File: src/rtl/outport_fifo.sv
// Output-port FIFO: buffers each word strobed onto the output port and drains
// it first-word-fall-through over a valid/ready handshake. Never stalls the writer.
module outport_fifo #(
    parameter int DEPTH = 8,
    parameter int WIDTH = 32
) (
    input  logic                     Clock,
    input  logic                     Reset,
    input  logic                     Clear,
    input  logic                     OUTPORTin,
    input  logic [WIDTH-1:0]         DBus,
    output logic [WIDTH-1:0]         Out_data,
    output logic                     Out_valid,
    input  logic                     Out_ready,
    output logic                     Full,
    output logic                     Empty,
    output logic [$clog2(DEPTH):0]   Count,
    output logic                     Overflow,
    output logic [WIDTH-1:0]         Last_word
);

    localparam int unsigned AW = $clog2(DEPTH);
    localparam logic [AW:0] C_FULL = (AW+1)'(DEPTH);

    logic [WIDTH-1:0] r_mem [DEPTH];
    logic [AW-1:0]    r_wr_ptr;
    logic [AW-1:0]    r_rd_ptr;
    logic [AW:0]      r_count;
    logic             r_overflow;
    logic [WIDTH-1:0] r_last_word;

    logic w_full;
    logic w_empty;
    logic w_pop;
    logic w_push;
    logic w_drop;

    assign w_full  = (r_count == C_FULL);
    assign w_empty = (r_count == '0);
    assign w_pop   = ~w_empty & Out_ready;
    // A full buffer still accepts a write when a word leaves in the same cycle.
    assign w_push  = OUTPORTin & (~w_full | w_pop);
    assign w_drop  = OUTPORTin & w_full & ~w_pop;

    always_ff @(posedge Clock or posedge Reset) begin
        if (Reset) begin
            for (int i = 0; i < DEPTH; i++) begin
                r_mem[i] <= '0;
            end
            r_wr_ptr    <= '0;
            r_rd_ptr    <= '0;
            r_count     <= '0;
            r_overflow  <= 1'b0;
            r_last_word <= '0;
        end else if (Clear) begin
            r_wr_ptr    <= '0;
            r_rd_ptr    <= '0;
            r_count     <= '0;
            r_overflow  <= 1'b0;
            r_last_word <= '0;
        end else begin
            if (w_push) begin
                r_mem[r_wr_ptr] <= DBus;
                r_wr_ptr        <= r_wr_ptr + 1'b1;
                r_last_word     <= DBus;
            end
            if (w_pop) begin
                r_rd_ptr <= r_rd_ptr + 1'b1;
            end
            if (w_push && !w_pop) begin
                r_count <= r_count + 1'b1;
            end else if (w_pop && !w_push) begin
                r_count <= r_count - 1'b1;
            end
            if (w_drop) begin
                r_overflow <= 1'b1;
            end
        end
    end

    assign Out_data  = r_mem[r_rd_ptr];
    assign Out_valid = ~w_empty;
    assign Full      = w_full;
    assign Empty     = w_empty;
    assign Count     = r_count;
    assign Overflow  = r_overflow;
    assign Last_word = r_last_word;

endmodule

File: config.mk
export PLATFORM = ihp-sg13g2
export DESIGN_NAME = outport_fifo
export DESIGN_NICKNAME = d
export VERILOG_FILES = /design/src/rtl/outport_fifo.sv
export SDC_FILE = /design/constraint.sdc
export NUM_CORES = 1
export LEC_CHECK = 0
export ABC_AREA = 1
export BUFFER_PORTS_ARGS = -buffer_cell sg13g2_buf_2
export CORE_AREA = 18 18 309 312
export DETAILED_ROUTE_END_ITERATION = 6
export DIE_AREA = 0 0 327 330
export PLACE_DENSITY = 0.54
export SKIP_LAST_GASP = 1
export SYNTH_ARGS = -nofsm -noshare
export SYNTH_HDL_FRONTEND = slang
export SYNTH_SLANG_ARGS = --single-unit
File: constraint.sdc
create_clock -name Clock -period 16.52 [get_ports Clock]
set_input_delay 0 -clock Clock [delete_from_list [all_inputs] [get_ports Clock]]
set_output_delay 0 -clock Clock [all_outputs]
set_load 0.1 [all_outputs]
==> results by stage <==
Run status:
- The flow ran to the end, and the final reports show no timing, DRC or antenna violations.

Timing:
- After layout, the worst path uses roughly 14% of the clock period.
- The normalized max-slew margin is roughly 85%.
- The count of final max-slew check failures is 0.
- For this run, the top clock speed supported by timing is between 0.4 and 0.5 GHz.
- The max-fanout violation count came to 0.
- The final setup TNS is 0 ns.
- The clock period could shrink to 2.262 ns.
- The slew at the pin closest to its max-slew limit is approximately 0.37 ns.
- The largest clock skew in the final design is between 0.005 and 0.006 ns.
- The number of failing hold endpoints at the final stage is 0.
- The final-report setup violation count is 0.
- Setup repair after global routing left no endpoint under its margin.

Job:
- Max-cap violations in this run came to 0.

Routing:
- The detailed router placed ~11000 vias in this run.
- The via density per instance is approximately 6.5.
- The wire length after detailed routing is 55.14 mm.
- For this run, the detailed router's first-pass iteration total came to 4.
- The remaining routing DRC violations is 0.
- The final antenna-violating net count is 0.
- Dividing the detail-routed wire length by the instance count gives ~33 µm.
- The number of design-rule violations left by the first detailed-router iteration is ~550.

Worst setup path:
- In this run the worst path has a maximum fanout of 8.
- By startpoint and endpoint, the worst setup path is classified as reg2out.
- The worst endpoint required time is 16.52 ns.
- The kind of capture point of the worst setup path is an output pin.
- Data arrives at the worst endpoint at 2.26 ns.
- STA classifies the critical path startpoint as a register.

Clocking:
- The H-tree generated during clock tree synthesis spans 3 levels.
- The buffer depth of the longest clock path is 3.
- The number of clock buffers added by TritonCTS is 47.
- The total clock sinks is ~300.
- The clock latency at the later pin of the worst-skew pair is between 0.2 and 0.3 ns.
- The clock transition at the registers of the reported paths is ~0.02 ns.
- After clock tree synthesis, the repair step resized 0 gates.
- The tree is rooted in a sg13g2_buf_16.
- TritonCTS built the clock tree.

Power and ir drop:
- The leakage power figure is approximately 3600 nW.
- The ratio of total power to cell area is 81.96 nW/µm².
- The worst voltage drop across the vdd grid is 1377 µV.

Die:
- The number of core rows is 77.
- The die boundary height is 330 µm.
- The die outline width is 327 µm.
- For this floorplan the total number of well-tap instances is 0.
- The total core area is 84520 µm².
- The number of top-level pins is roughly 110.
- The overall die area is 107900 µm².
- The initial core utilization is roughly 30%.

Synth:
- In this run, distinct cell masters in the synthesized netlist total 29.
- For this run, the number of Yosys warnings is 1.
- The mean cell area of the mapped netlist is roughly 18 µm².
- The area of the mapped netlist is around 25000 µm².
- Synthesis produced a netlist with a net count of between 1000 and 1500.
- The sequential cell area fraction in the yosys report is around three fifths.
- The number of synthesized register bits is 299.
- The synthesized instance count is approximately 1400.

Global route:
- The first global-routing pass estimated approximately 84 mm of wire.
- The initial antenna violation count is 0.
- The number of global-route vias before repair came to between 10000 and 15000.
- The global-route congestion overflow total is 0.
- Entering global routing, the biggest net connects 9 pins.
- The overall routing resource usage is around 6.7%.

Final layout:
- The number of nets in the layout is between 1500 and 2000.
- The repair_antennas step left the layout with diodes totalling 0.
- The share of post-route cells with drive strength above 1 is between 10% and 20%.
- Summing all flip-flop and latch instances after layout gives about 15000 µm².
- The multi-input logic area is about 8400 µm².
- The total of fill cells in the finished design is 5405.
- The synthesis-to-layout area growth is 14.45%.
- Cells fill 34.13% of the core in the end.

Placed design:
- The count of buffers inserted at the top-level ports is between 100 and 150.
- The half-perimeter wire length after placement is between 40 and 50 mm.
- The routability congestion estimate from global placement is around 0.47.

Min path:
- In this run the worst hold path is classified as in2async.
==> timing repair <==
action	4_1_cts	5_1_grt
setup buffers	0	0
endpoints found under the hold margin	58	0
hold buffers	35	0
==> registers in the layout (all words and copies together), names as in the netlist <==
name       count
Count          4
Last_word     32
Overflow       1
r_mem        256
r_rd_ptr       3
r_wr_ptr       3
==> layout by cell type (no fill, tap or decap), drive strengths merged <==
cell         Yosys  routed
nand3           31      31
a22oi           42      42
nand2b          45      45
mux2            29      29
dfrbpq         299     299
xnor2            1       1
nand4            1       1
buf            103     334
nand2          284     284
a221oi          48      48
and3             2       2
and2             1       1
nor2b            4       4
o21ai          269     269
dlygate4sd3      0      35
nor3             6       6
nor2            61      61
inv            122     122
nor4             1       1
a21oi           76      76
==> area by class of cell <==
cell class,count,share of cell area (%)
clock buffers,50,7.862
inverters,122,2.321
multi-input cells,901,29.24
flip-flops and latches,299,50.77
repair buffers,319,9.805
==> path summary, 6_finish.rpt <==
check | cells after the start | to | slack, ns | from
min in group Clock | 5 | Count[2]$_DFFE_PP0P_ | 0.07 | OUTPORTin
setup reg to reg | 12 | r_mem[176]$_DFFE_PP0P_ | 14.40 | Count[0]$_DFFE_PP0P_
setup / recovery | 9 | Out_data[16] | 14.26 | r_rd_ptr[1]$_DFFE_PP0P_
hold reg to reg | 2 | r_mem[216]$_DFFE_PP0P_ | 0.28 | r_mem[216]$_DFFE_PP0P_
max in group asynchronous | 8 | r_mem[227]$_DFFE_PP0P_ | 14.87 | Reset
hold / removal | 2 | r_mem[175]$_DFFE_PP0P_ | 0.07 | Reset
==> layer usage <==
metal	GRT usage, %	up-vias	routed length, µm
Metal1	-	5576	-
Metal2	15.53	5245	27410
Metal3	11.53	161	26590
Metal4	0.02387	2	1145
Metal5	0	-	5
==> cell families (layout without fill, tap and decap cells) <==
logic type,count (synthesis),in the layout,synth area share (%)
AO/OA/AOI/OAI,435,435,17.70
XOR/XNOR,1,1,0.05759
buffers and inverters,225,491,8.429
flip-flops,299,299,58.11
multiplexers,29,29,2.088
AND/OR/NAND/NOR,436,436,13.61
==> synth_stat cells, drive strengths merged <==
cell type,number,area share [%]
nor2,61,1.8
o21ai,269,9.7
xnor2,1,0.058
inv,122,2.7
and3,2,0.10
mux2,29,2.1
dfrbpq,299,58
and2,1,0.036
a21oi,76,3.4
a221oi,48,2.8
nor3,6,0.27
nand2b,45,1.6
nand2,284,8.4
buf,103,5.8
nor2b,4,0.16
nor4,1,0.043
a22oi,42,1.8
nand3,31,1.1
nand4,1,0.043
==> where the power goes <==
group | internal (mW) | switching (mW) | total, mW
combinational | 0.136 | 0.350 | 0.486
clock | 0.440 | 0.227 | 0.671
sequential | 1.16 | 0.0471 | 1.21
total | 1.74 | 0.624 | 2.36
==> critical path: stages, from the launching register on <==
cell and delay (ns):
sg13g2_dfrbpq_1 0.19, sg13g2_inv_1 0.14, sg13g2_nor2_1 0.34, sg13g2_buf_1 0.25, sg13g2_buf_1 0.23, sg13g2_buf_1 0.23, sg13g2_a22oi_1 0.11, sg13g2_and3_1 0.09
sg13g2_a21oi_1 0.14, sg13g2_buf_2 0.26
==> through the flow <==
stage	setup WS, ns	hold slack, ns	instances	cell area [µm²]	total power [mW]
global route	14.05	0.05395	1691	28850	2.447
detailed placement	14.42	0.1762	1606	26010	1.702
CTS	14.18	0.03561	1691	28850	2.376
global placement	14.50	0.1746	1606	26010	1.697
finish	14.26	0.07107	1691	28850	2.364
floorplan	11.27	0.09267	1425	25210	1.592
Power figures use the tool's default switching activity.
